--- config.mk ---
export PLATFORM = asap7
export DESIGN_NAME = thirty_two_bit_adder
export DESIGN_NICKNAME = d
export VERILOG_FILES = /design/src/rtl/thirty_two_bit_adder.sv
export SDC_FILE = /design/constraint.sdc
export NUM_CORES = 1
export LEC_CHECK = 0
export BUFFER_PORTS_ARGS = -buffer_cell BUFx2_ASAP7_75t_R
export CAP_MARGIN = 20
export CELL_PAD_IN_SITES_DETAIL_PLACEMENT = 1
export CELL_PAD_IN_SITES_GLOBAL_PLACEMENT = 1
export CORE_MARGIN = 3
export CORE_UTILIZATION = 25
export CORNER = BC
export DETAILED_ROUTE_END_ITERATION = 7
export PLACE_DENSITY_LB_ADDON = 0.1
export SLEW_MARGIN = 20
export SYNTH_ARGS = -nofsm -noshare
export SYNTH_HDL_FRONTEND = slang
export SYNTH_SLANG_ARGS = --single-unit
--- constraint.sdc ---
# times in ps, capacitances in fF
create_clock -name clk -period 280 [get_ports clk]
set_input_delay 84 -clock clk [delete_from_list [all_inputs] [get_ports clk]]
set_output_delay 84 -clock clk [all_outputs]
set_load 1 [all_outputs]
--- src/rtl/thirty_two_bit_adder.sv ---
// thirty_two_bit_adder: registered 32-bit two-level carry-lookahead adder
module thirty_two_bit_adder (
    input  logic        clk,
    input  logic        rst_n,
    input  logic [31:0] A,
    input  logic [31:0] B,
    input  logic        Cin,
    output logic [31:0] sum,
    output logic        Cout
);
    logic [31:0] p, g, c;
    logic [7:0]  gg, gp;
    logic [8:0]  gc;
    logic        pp;
    assign p = A ^ B;
    assign g = A & B;
    genvar i;
    generate
        for (i = 0; i < 8; i++) begin : grp
            logic [3:0] gp4, gg4;
            logic       ci;
            assign gp4 = p[4*i +: 4];
            assign gg4 = g[4*i +: 4];
            assign ci  = gc[i];
            assign c[4*i]   = ci;
            assign c[4*i+1] = gg4[0] | (gp4[0] & ci);
            assign c[4*i+2] = gg4[1] | (gp4[1] & gg4[0]) | (gp4[1] & gp4[0] & ci);
            assign c[4*i+3] = gg4[2] | (gp4[2] & gg4[1]) | (gp4[2] & gp4[1] & gg4[0])
                            | (gp4[2] & gp4[1] & gp4[0] & ci);
            assign gg[i] = gg4[3] | (gp4[3] & gg4[2]) | (gp4[3] & gp4[2] & gg4[1])
                         | (gp4[3] & gp4[2] & gp4[1] & gg4[0]);
            assign gp[i] = &gp4;
        end
    endgenerate
    // each group carry is a flat sum of products over lower (G, P) pairs and Cin
    always_comb begin
        gc = '0;
        pp = 1'b1;
        gc[0] = Cin;
        for (int k = 1; k < 9; k++) begin
            pp = 1'b1;
            for (int j = k - 1; j >= 0; j--) begin
                gc[k] = gc[k] | (pp & gg[j]);
                pp = pp & gp[j];
            end
            gc[k] = gc[k] | (pp & Cin);
        end
    end
    always_ff @(posedge clk or negedge rst_n) begin
        if (!rst_n) begin
            sum  <= '0;
            Cout <= 1'b0;
        end else begin
            sum  <= p ^ c;
            Cout <= gc[8];
        end
    end
endmodule

==> results of run 1 <==
-- flip-flops by register name, indices dropped and copies added (netlist names) --
| signal | count |
|---|---|
| Cout | 1 |
| sum | 32 |
-- layer usage --
layer / vias to the layer above / GRT usage / share of wire
M5: 0 / 0.03266 / 0.12
M7: - / 0 / 0
M4: 58 / 0.02281 / 0.11
M6: 0 / 0 / 0
M2: 1520 / 0.06918 / 0.36
M1: 1210 / - / -
M3: 131 / 0.06751 / 0.41
-- synthesized netlist by cell type (3+ instances only) --
cell / instances / area (sq um)
AO22x1_ASAP7_75t_R: 4 / 0.5249
MAJx2_ASAP7_75t_R: 17 / 2.231
INVx1_ASAP7_75t_R: 56 / 2.449
OR2x2_ASAP7_75t_R: 11 / 0.9623
NAND2x1_ASAP7_75t_R: 3 / 0.2624
XNOR2x2_ASAP7_75t_R: 9 / 1.443
OA211x2_ASAP7_75t_R: 9 / 1.050
FAx1_ASAP7_75t_R: 9 / 1.837
OA21x2_ASAP7_75t_R: 6 / 0.6124
AO221x1_ASAP7_75t_R: 5 / 0.7290
AO21x1_ASAP7_75t_R: 11 / 0.9623
AOI21x1_ASAP7_75t_R: 5 / 0.5832
AND2x2_ASAP7_75t_R: 14 / 1.225
AND3x1_ASAP7_75t_R: 4 / 0.3499
NOR2x1_ASAP7_75t_R: 3 / 0.2624
DFFASRHQNx1_ASAP7_75t_R: 33 / 12.51
XOR2x2_ASAP7_75t_R: 41 / 6.576
AND4x1_ASAP7_75t_R: 8 / 0.8165
-- power breakdown --
part	total, W	internal, W	switching [W]	leakage (nW)
clock network	0.000162	0.0000985	0.0000632	0.913
logic	0.000316	0.000188	0.000128	28.4
registers	0.000219	0.000208	0.0000108	3.93
-- layout make-up --
type | instances | area share
multi-input cells | 174 | 0.4081
repair buffers | 163 | 0.2313
flip-flops and latches | 33 | 0.2247
well taps | 88 | 0.04610
inverters | 56 | 0.04426
tie cells | 33 | 0.02593
clock buffers | 8 | 0.01964
-- critical path: stages --
cell,delay (ps)
BUFx2_ASAP7_75t_R,15
OA211x2_ASAP7_75t_R,28
AO21x1_ASAP7_75t_R,16
OR3x1_ASAP7_75t_R,23
OR2x2_ASAP7_75t_R,20
AO21x2_ASAP7_75t_R,19
INVx2_ASAP7_75t_R,7
FAx1_ASAP7_75t_R,15
MAJx2_ASAP7_75t_R,23
MAJx2_ASAP7_75t_R,19
XOR2x2_ASAP7_75t_R,23
-- worst paths after layout --
check                                     to  slack, ps
worst min-delay path       sum[24]$_DFF_PN0_         58
worst max-delay path       sum[15]$_DFF_PN0_         14
min in group clk              Cout$_DFF_PN0_         59
max in group asynchronous  sum[11]$_DFF_PN0_        198
-- kinds of logic (layout without fill, tap and decap cells) --
family | count (synthesis) | count (layout)
AND/OR/NAND/NOR | 49 | 49
buffers and inverters | 58 | 227
other | 1 | 33
flip-flops | 33 | 33
XOR/XNOR | 51 | 51
adder cells (fa/ha/maj) | 26 | 26
AO/OA/AOI/OAI | 48 | 48
-- metrics by stage --
step | TNS, ps | util | hold slack [ps] | total power [W] | std cells
2_1_floorplan | -23.23 | - | 67.10 | 0.0004051 | 298
3_3_place_gp | -354.9 | 0.3748 | 104.2 | 0.0005446 | 547
3_5_place_dp | -371.1 | 0.3748 | 104.4 | 0.0005464 | 547
4_1_cts | 0 | 0.3823 | 56.20 | 0.0007103 | 555
5_1_grt | 0 | 0.3823 | 55.68 | 0.0007306 | 555
6_report | 0 | 0.3823 | 58.18 | 0.0006963 | 555
==> implementation parameters, run 1 <==
Parameter                              Value

Run status
  Result of the run ... complete, no violations

STA
  Setup repair after global routing missed its margin ... false
  Number of hold violations in the final report ... 0
  Pins over their slew limit ... 0
  Worst-margin pin slew ... 112.1 ps
  Worst-case setup margin in the final layout ... 14.44 ps
  Worst slew margin relative to its limit ... 0.6496
  Period minus WS final ... 265.6 ps
  Fmax ... 3766 MHz
  Final cycle utilization of the critical path ... 0.9484
  Number of endpoints failing setup at the final stage ... 0

Clock network
  Clock transition at path regs ... 15 ps
  Clock root buffer ... BUFx4_ASAP7_75t_R
  Number of buffers created by CTS ... 5
  # hold bufs at CTS ... 0
  Post-CTS setup repair buffer count ... 0
  Clock tree from TritonCTS ... built
  Total number of H-tree levels ... 2
  Max Root-Sink Buffers ... 2
  Clk sinks ... 33
  Quantity of gates resized following cts ... 0

Place
  Port Buffers ... 99
  Final RePlAce weighted congestion ... 0.5385
  Final HPWL DP ... 955.3 um
  Pre-CTS setup slack ... -30.16 ps
  Area post-placement ... 54.57 sq um

Floorplanning
  Chip width ... 18.32 um
  Overall die area ... 335.7 sq um
  Effective utilization at floorplan ... 0.2607
  Number of placement rows ... 44
  Core box area ... 145.6 sq um
  Height of the die ... 18.32 um
  Number of top-level pins ... 100

Synth
  Distinct cell type count after synthesis ... 32
  Seq/Total Area, Yosys ... 0.3295
  Xor and xnor fraction of the mapped netlist area ... 0.2158
  Largest family of logic cells by synthesized area ... XOR/XNOR gates
  Compound-Gate Fraction of Synth Area ... 0.1555
  Number of storage elements in the synthesis netlist ... 33
  Adder and majority gate portion of the synthesized area ... 0.1071
  Total standard cell area after synthesis ... 37.97 sq um
  Simple logic cell fraction of the synthesized area ... 0.1194
  Per-instance average area after synthesis ... 0.1427 sq um
  Share of flip-flops with an asynchronous set or reset ... 1.000
  Post-synthesis cell count ... 266
  Post-synth top flop ... DFFASRHQNx1_ASAP7_75t_R
  Count of yosys warnings during synthesis ... 1

Layout
  Final-stage net count ... 542
  Layout area overhead ... 46.62%
  Most frequent cells in the layout ... BUFx2_ASAP7_75t_R, BUFx3_ASAP7_75t_R, INVx1_ASAP7_75t_R, XOR2x2_ASAP7_75t_R
  Ant. Diodes ... 0
  Proportion of layout cells with a drive suffix above 1 ... 0.6146
  Final Instance Area ... 55.67 sq um
  Number of fill cells in the layout ... 938
  Area occupied by multi-input gates ... 22.72 sq um
  Sequential cell area ... 12.51 sq um
  Most common cell after layout, fill and taps aside ... BUFx2_ASAP7_75t_R

Critical path
  Startpoint Class ... input pin
  CP Max Fanout ... 4
  Worst setup path startpoint ... B[6]
  Endpoint arrival time on the critical path ... 295 ps
  Required time of the critical path ... 309 ps
  Crit. End Element ... flip-flop
  Kind of critical path ... in2reg

Routing
  Wirelength per Cell ... 1.881 um
  Post-Route WL ... 1044 um
  Routed length on M3 ... 433 um
  Via density per instance ... 5.259
  First-pass DRT Iterations ... 4
  Total length of routed M4 wires ... 116 um
  M2 wire length ... 371 um
  Vias ... 2919
  Final routed DRC violation total ... 0
  Antenna Violating Nets Remaining ... 0
  Iter 0 DRT Violations ... 50

GRT
  First-pass GRT wire length ... 1592 um
  Via count of the first global-routing pass ... 3123
  Pin count of the biggest net entering global routing ... 34
  GRT Util Overall ... 0.03859
  Total congestion overflow ... 0

Hold path
  Type of the tightest min-delay check ... in2async

Power and ir drop
  Power density cells ... 12510 mW/mm^2
  Largest voltage drop on the vdd net ... 2.421 mV
  Static Leakage ... 33.23 nW

Run
  Max cap viols ... 0
No activity file was read; power rests on OpenSTA's default activity.
==> run 2, diff against run 1 <==
--- a/config.mk
+++ b/config.mk
@@ -5,7 +5,6 @@
 export SDC_FILE = /design/constraint.sdc
 export NUM_CORES = 1
 export LEC_CHECK = 0
-export BUFFER_PORTS_ARGS = -buffer_cell BUFx2_ASAP7_75t_R
 export CAP_MARGIN = 20
 export CELL_PAD_IN_SITES_DETAIL_PLACEMENT = 1
 export CELL_PAD_IN_SITES_GLOBAL_PLACEMENT = 1
@@ -13,6 +12,7 @@
 export CORE_UTILIZATION = 25
 export CORNER = BC
 export DETAILED_ROUTE_END_ITERATION = 7
+export DONT_BUFFER_PORTS = 1
 export PLACE_DENSITY_LB_ADDON = 0.1
 export SLEW_MARGIN = 20
 export SYNTH_ARGS = -nofsm -noshare
==> implementation parameters, run 2 (synthesized netlist as in run 1, its figures left out) <==
Parameter                              Value

Run status
  Result of the run ... complete, no violations

Power and ir drop
  Largest voltage drop on the vdd net ... 1.987 mV (-18%)
  Power density cells ... 13290 mW/mm^2 (+6.2%)
  Static Leakage ... 26.10 nW (-21%)

Layout
  Regs by FF count ... sum: 32 flops, Cout: 1 flops
  Layout area overhead ... 18.01%
  Sequential cell area ... 12.51 sq um (unchanged)
  Proportion of layout cells with a drive suffix above 1 ... 0.4495 (-0.1650)
  Largest register FFs ... 32 (unchanged)
  Final Instance Area ... 44.80 sq um (-20%)
  Final-stage net count ... 402 (-26%)
  Number of fill cells in the layout ... 793 (-15%)
  Most frequent cells in the layout ... INVx1_ASAP7_75t_R, XOR2x2_ASAP7_75t_R, DFFASRHQNx1_ASAP7_75t_R, TIEHIx1_ASAP7_75t_R, BUFx3_ASAP7_75t_R
  Most common cell after layout, fill and taps aside ... INVx1_ASAP7_75t_R
  Ant. Diodes ... 0 (unchanged)
  Register ranked first by flip-flop count ... sum
  Area occupied by multi-input gates ... 22.72 sq um (unchanged)

Critical path
  Worst setup path endpoint ... sum[15]$_DFF_PN0_
  Slowest stage cell, crit path ... AO221x1_ASAP7_75t_R
  CP Max Fanout ... 3 (-1)
  Kind of critical path ... in2reg
  Worst setup path startpoint ... A[1]
  Endpoint arrival time on the critical path ... 281 ps (-14 ps)
  Crit. End Element ... flip-flop
  Worst stage delay on the critical path ... 25 ps (-4 ps)
  Startpoint Class ... input pin
  Cell-by-cell trace of the critical path ... XOR2x2 > AO221x1 > AND3x1 > OR2x2 > AO21x2 > INVx2 > FAx1 > MAJx2 > MAJx2 > XOR2x2
  Required time of the critical path ... 310 ps (about the same)

Clock network
  Clock tree from TritonCTS ... built
  Max Root-Sink Buffers ... 2 (unchanged)
  Post-CTS setup repair buffer count ... 0 (unchanged)
  Quantity of gates resized following cts ... 0 (unchanged)
  # hold bufs at CTS ... 0 (unchanged)
  Clock transition at path regs ... 15 ps (about the same)
  Clk sinks ... 33 (unchanged)
  Total number of H-tree levels ... 2 (unchanged)
  Clock root buffer ... BUFx4_ASAP7_75t_R
  Number of buffers created by CTS ... 5 (unchanged)

Floorplanning
  Chip width ... 18.32 um (unchanged)
  Number of top-level pins ... 100 (unchanged)
  Height of the die ... 18.32 um (unchanged)
  Number of placement rows ... 44 (unchanged)
  Effective utilization at floorplan ... 0.2607 (unchanged)
  Overall die area ... 335.7 sq um (unchanged)
  Core box area ... 145.6 sq um (unchanged)

Run
  Max cap viols ... 0 (unchanged)

STA
  Pins over their slew limit ... 0 (unchanged)
  Number of endpoints failing setup at the final stage ... 0 (unchanged)
  Final cycle utilization of the critical path ... 0.8981 (-0.05033)
  Worst slew margin relative to its limit ... 0.8741 (+0.2245)
  Setup repair after global routing missed its margin ... false
  Total negative slack ... 0 ps (unchanged)
  Number of hold violations in the final report ... 0 (unchanged)
  Fmax ... 3977 MHz (+5.6%)
  Worst-case setup margin in the final layout ... 28.53 ps (+14.09 ps)
  Period minus WS final ... 251.5 ps (-14.09 ps)
  Worst-margin pin slew ... 40.29 ps (-71.85 ps)

GRT
  First-pass GRT wire length ... 1449 um (-9.0%)
  Total congestion overflow ... 0 (unchanged)
  Pin count of the biggest net entering global routing ... 34 (unchanged)
  GRT Util Overall ... 0.03598 (-0.002608)
  Via count of the first global-routing pass ... 2482 (-21%)

Hold path
  Type of the tightest min-delay check ... in2async

Place
  Final RePlAce weighted congestion ... 0.5112 (-5.1%)
  Port Buffers ... 0 (-100%)
  Pre-CTS setup slack ... -17.43 ps (+12.73 ps)
  Final HPWL DP ... 875.9 um (-8.3%)
  Area post-placement ... 43.71 sq um (-20%)

Routing
  Via density per instance ... 5.817 (+11%)
  Post-Route WL ... 979 um (-6.2%)
  Wirelength per Cell ... 2.359 um (+25%)
  Antenna Violating Nets Remaining ... 0 (unchanged)
  Vias ... 2414 (-17%)
  Final routed DRC violation total ... 0 (unchanged)
  Iter 0 DRT Violations ... 40 (-20%)
  First-pass DRT Iterations ... 4 (unchanged)
## run 2: changes by cell type in the layout (fill, tap and decap cells not counted), sizes merged
cell,before,now
BUF,171,31
## run 2: worst min-delay path by stage
| stage | to | slack (ps) | cells after the start |
|---|---|---|---|
| CTS | sum[16]$_DFF_PN0_ | 21 | 0 |
| global placement | sum[24]$_DFF_PN0_ | 69 | 0 |
| global route | sum[24]$_DFF_PN0_ | 20 | 0 |
| floorplan | Cout$_DFF_PN0_ | 67 | 0 |
| detailed placement | sum[24]$_DFF_PN0_ | 69 | 0 |
| finish | sum[24]$_DFF_PN0_ | 23 | 0 |
## run 2: final cells by class
class                      count  area share
clock buffer                   8     0.02441
inverter                      56     0.05500
multi-input combinational    174      0.5070
sequential                    33      0.2792
tap                           88     0.05727
tie                           33     0.03222
timing repair buffer          23     0.04491
## run 2: where the power goes
group	leakage [nW]	switching (W)	internal (W)
combinational	21.3	0.0000897	0.000125
clock	0.913	0.0000634	0.0000985
sequential	3.93	0.0000108	0.000208
total	26.1	0.000164	0.000431
## run 2: worst max-delay path: cells and delay by family
family / cells / cell delay (ps)
fa+ha+maj: 3 / 60
xor+xnor: 2 / 45
compound gates: 2 / 42
simple gates: 2 / 42
buf+inv: 1 / 7
## run 2: stage by stage
step                      cells  hold slack [ps]   power, W  utilization
after floorplan             298            67.10  0.0004051            -
after global placement      407            68.61  0.0004442       0.3002
after detailed placement    407            68.91  0.0004443       0.3002
after CTS                   415            21.08  0.0006090       0.3077
after global routing        415            19.76  0.0006245       0.3077
final                       415            22.76  0.0005953       0.3077
## run 2: per-layer routing
layer  vias to the layer above  track usage  wire [um]
M6                           0            0          0
M7                           -            0          0
M5                           0      0.03513        145
M3                         160      0.05597        358
M4                          63      0.03416        176
M1                         930            -          -
M2                        1261      0.05722        298
==> run 3, diff against run 2 <==
--- a/config.mk
+++ b/config.mk
@@ -5,6 +5,7 @@
 export SDC_FILE = /design/constraint.sdc
 export NUM_CORES = 1
 export LEC_CHECK = 0
+export ABC_AREA = 1
 export CAP_MARGIN = 20
 export CELL_PAD_IN_SITES_DETAIL_PLACEMENT = 1
 export CELL_PAD_IN_SITES_GLOBAL_PLACEMENT = 1
==> implementation parameters, run 3 <==
Parameter                              Value

Layout
  Largest register FFs ... 32 (unchanged)
  Final-stage net count ... 547 (+36%)
  Ant. Diodes ... 0 (unchanged)
  Most frequent cells in the layout ... INVx1_ASAP7_75t_R, NAND2x1_ASAP7_75t_R, NOR2x1_ASAP7_75t_R, XOR2x2_ASAP7_75t_R
  Area occupied by multi-input gates ... 33.90 sq um (+49%)
  Number of fill cells in the layout ... 1132 (+43%)
  Proportion of layout cells with a drive suffix above 1 ... 0.2775 (-0.1720)
  Sequential cell area ... 12.51 sq um (unchanged)
  Layout area overhead ... 14.73%
  Register ranked first by flip-flop count ... sum
  Most common cell after layout, fill and taps aside ... INVx1_ASAP7_75t_R
  Regs by FF count ... sum: 32 flops, Cout: 1 flops

Critical path
  Kind of critical path ... in2reg
  Endpoint arrival time on the critical path ... 266 ps (-15 ps)
  Worst stage delay on the critical path ... 23 ps (about the same)
  CP Max Fanout ... 3 (unchanged)
  Buf+Inv Stages, Crit Path ... 0 (-1)
  Kind of cell with the highest combined delay on the critical path ... simple AND/OR/NAND/NOR gates
  Cell-by-cell trace of the critical path ... XOR2x2 > NAND2x1 > NOR2x2 > NAND2x2 > NOR3x1 > NOR2x2 > FAx1 > NAND3x1 > OA211x2 > XOR2x2
  Crit. End Element ... flip-flop
  Startpoint Class ... input pin
  Required time of the critical path ... 309 ps (about the same)
  Slowest stage cell, crit path ... XOR2x2_ASAP7_75t_R

Routing
  Final routed DRC violation total ... 0 (unchanged)
  First-pass DRT Iterations ... 2 (-2)
  Antenna Violating Nets Remaining ... 0 (unchanged)
  Via density per instance ... 5.486 (-5.7%)
  Iter 0 DRT Violations ... 24 (-40%)
  Wirelength per Cell ... 2.134 um (-9.5%)
  Post-Route WL ... 1225 um (+25%)
  Vias ... 3149 (+30%)

Synth
  Proportion of netlist area held by the largest area contributor ... 0.2463 (-0.08315)
  Per-instance average area after synthesis ... 0.1242 sq um (-13%)
  Top area cells in the synthesized netlist ... DFFASRHQNx1_ASAP7_75t_R, XOR2x2_ASAP7_75t_R, NAND2x1_ASAP7_75t_R
  Cell accounting for the most synthesized area ... DFFASRHQNx1_ASAP7_75t_R
  Total standard cell area after synthesis ... 50.78 sq um (+34%)
  Post-synth top flop ... DFFASRHQNx1_ASAP7_75t_R
  Post-synthesis cell count ... 409 (+54%)
  Distinct cell type count after synthesis ... 27 (-16%)
  Share of flip-flops with an asynchronous set or reset ... 1.000 (unchanged)
  Number of storage elements in the synthesis netlist ... 33 (unchanged)
  Dominant cell by count in the synthesized netlist ... INVx1_ASAP7_75t_R
  Count of yosys warnings during synthesis ... 1 (unchanged)
  Seq/Total Area, Yosys ... 0.2463 (-0.08315)
  Most instantiated cells after synthesis ... INVx1_ASAP7_75t_R, NAND2x1_ASAP7_75t_R, NOR2x1_ASAP7_75t_R

GRT
  Pin count of the biggest net entering global routing ... 34 (unchanged)
  Via count of the first global-routing pass ... 3353 (+35%)
  GRT Util Overall ... 0.03722 (+0.001242)
  Total congestion overflow ... 0 (unchanged)
  First-pass GRT wire length ... 1853 um (+28%)

Power and ir drop
  Power share of the clock group ... 0.250 (-0.022)
  Switching fraction of total power ... 0.3393 (+0.06381)
  Seq pwr share ... 0.328 (-0.039)
  Switching power ... 0.0002234 W (+36%)
  Power density cells ... 11300 mW/mm^2 (-15%)
  Int Power ... 0.0004350 W (+0.86%)
  Logic pwr share ... 0.422 (+0.061)
  Static Leakage ... 33.35 nW (+28%)
  Largest voltage drop on the vdd net ... 2.903 mV (+46%)

Place
  Final RePlAce weighted congestion ... 0.5258 (+2.9%)
  Final HPWL DP ... 1126 um (+29%)
  Port Buffers ... 0 (unchanged)
  Pre-CTS setup slack ... -2.577 ps (+14.85 ps)

Clock network
  # hold bufs at CTS ... 0 (unchanged)
  Clock tree from TritonCTS ... built
  Clk sinks ... 33 (unchanged)
  Max Root-Sink Buffers ... 2 (unchanged)
  Clock root buffer ... BUFx4_ASAP7_75t_R
  Number of buffers created by CTS ... 5 (unchanged)
  Total number of H-tree levels ... 2 (unchanged)
  Clock transition at path regs ... 17 ps (+2 ps)
  Post-CTS setup repair buffer count ... 0 (unchanged)
  Quantity of gates resized following cts ... 0 (unchanged)

Floorplanning
  Height of the die ... 20.25 um (+11%)
  Effective utilization at floorplan ... 0.2597 (-0.001039)
  Overall die area ... 410.1 sq um (+22%)
  Number of top-level pins ... 100 (unchanged)
  Core box area ... 195.6 sq um (+34%)
  Number of placement rows ... 51 (+16%)
  Chip width ... 20.25 um (+11%)

STA
  Pins over their slew limit ... 0 (unchanged)
  Worst-margin pin slew ... 45.48 ps (+5.198 ps)
  Total negative slack ... 0 ps (unchanged)
  Period minus WS final ... 236.8 ps (-14.69 ps)
  Final cycle utilization of the critical path ... 0.8456 (-0.05246)
  Worst-case setup margin in the final layout ... 43.22 ps (+14.69 ps)
  Worst slew margin relative to its limit ... 0.8579 (-0.01624)
  Number of endpoints failing setup at the final stage ... 0 (unchanged)
  Number of hold violations in the final report ... 0 (unchanged)
  Fmax ... 4223 MHz (+6.2%)
  Setup repair after global routing missed its margin ... false

Run status
  Result of the run ... complete, no violations

Run
  Max cap viols ... 0 (unchanged)

Hold path
  Type of the tightest min-delay check ... in2async
==> run 3: cell families (layout without fill, tap and decap cells) <==
group | after synthesis | count (layout) | synth area share
and+or+nand+nor | 136 | 136 | 0.2776
DFF | 33 | 33 | 0.2463
buffers and inverters | 97 | 128 | 0.08527
other | 1 | 33 | 0.0008613
xor gates and xnor gates | 60 | 60 | 0.1915
AOI/OAI and AO/OA | 71 | 71 | 0.1570
adders and majority gates | 11 | 11 | 0.04134
==> run 3: layout make-up <==
type	instances	share of cell area
tie	33	0.02477
tap	102	0.05105
clock buffer	8	0.01877
inverter	97	0.07432
timing repair buffer	23	0.03453
multi-input combinational	278	0.5818
sequential	33	0.2147
==> run 3: how the worst max path moves through the flow <==
| stage | start | to | slack [ps] | depth (start not counted) |
|---|---|---|---|---|
| after global routing | B[9] | sum[15]$_DFF_PN0_ | 37 | 10 |
| final | B[9] | sum[15]$_DFF_PN0_ | 43 | 10 |
| after CTS | B[9] | sum[15]$_DFF_PN0_ | 43 | 10 |
| after detailed placement | B[9] | sum[15]$_DFF_PN0_ | -3 | 10 |
| after floorplan | B[3] | sum[15]$_DFF_PN0_ | -4 | 11 |
| after global placement | B[9] | sum[15]$_DFF_PN0_ | -0.1 | 10 |
==> run 3: power groups by stage <==
| stage | sequential [W] | combinational, W | clock, W |
|---|---|---|---|
| 5_1_grt | 0.000218 | 0.000299 | 0.000177 |
| 3_5_place_dp | 0.000221 | 0.000287 | 0 |
| 2_1_floorplan | 0.000220 | 0.000243 | 0 |
| 6_report | 0.000216 | 0.000278 | 0.000164 |
| 3_3_place_gp | 0.000221 | 0.000285 | 0 |
| 4_1_cts | 0.000216 | 0.000287 | 0.000173 |
==> run 3: metal layers <==
metal	routed length (um)	vias up	GRT usage
M4	145	58	0.02523
M3	517	131	0.06803
M7	0	-	0
M2	436	1676	0.06762
M1	-	1284	-
M5	126	0	0.02321
M6	0	0	0
==> run 3: through the flow <==
step	hold WS (ps)	cell area [sq um]	cells	util	power (W)
after floorplan	67.10	52.18	441	-	0.0004629
after global placement	70.96	57.17	566	0.2923	0.0005061
after detailed placement	70.44	57.17	566	0.2923	0.0005076
after CTS	19.89	58.26	574	0.2979	0.0006765
after global routing	19.23	58.26	574	0.2979	0.0006933
final	22.22	58.26	574	0.2979	0.0006583
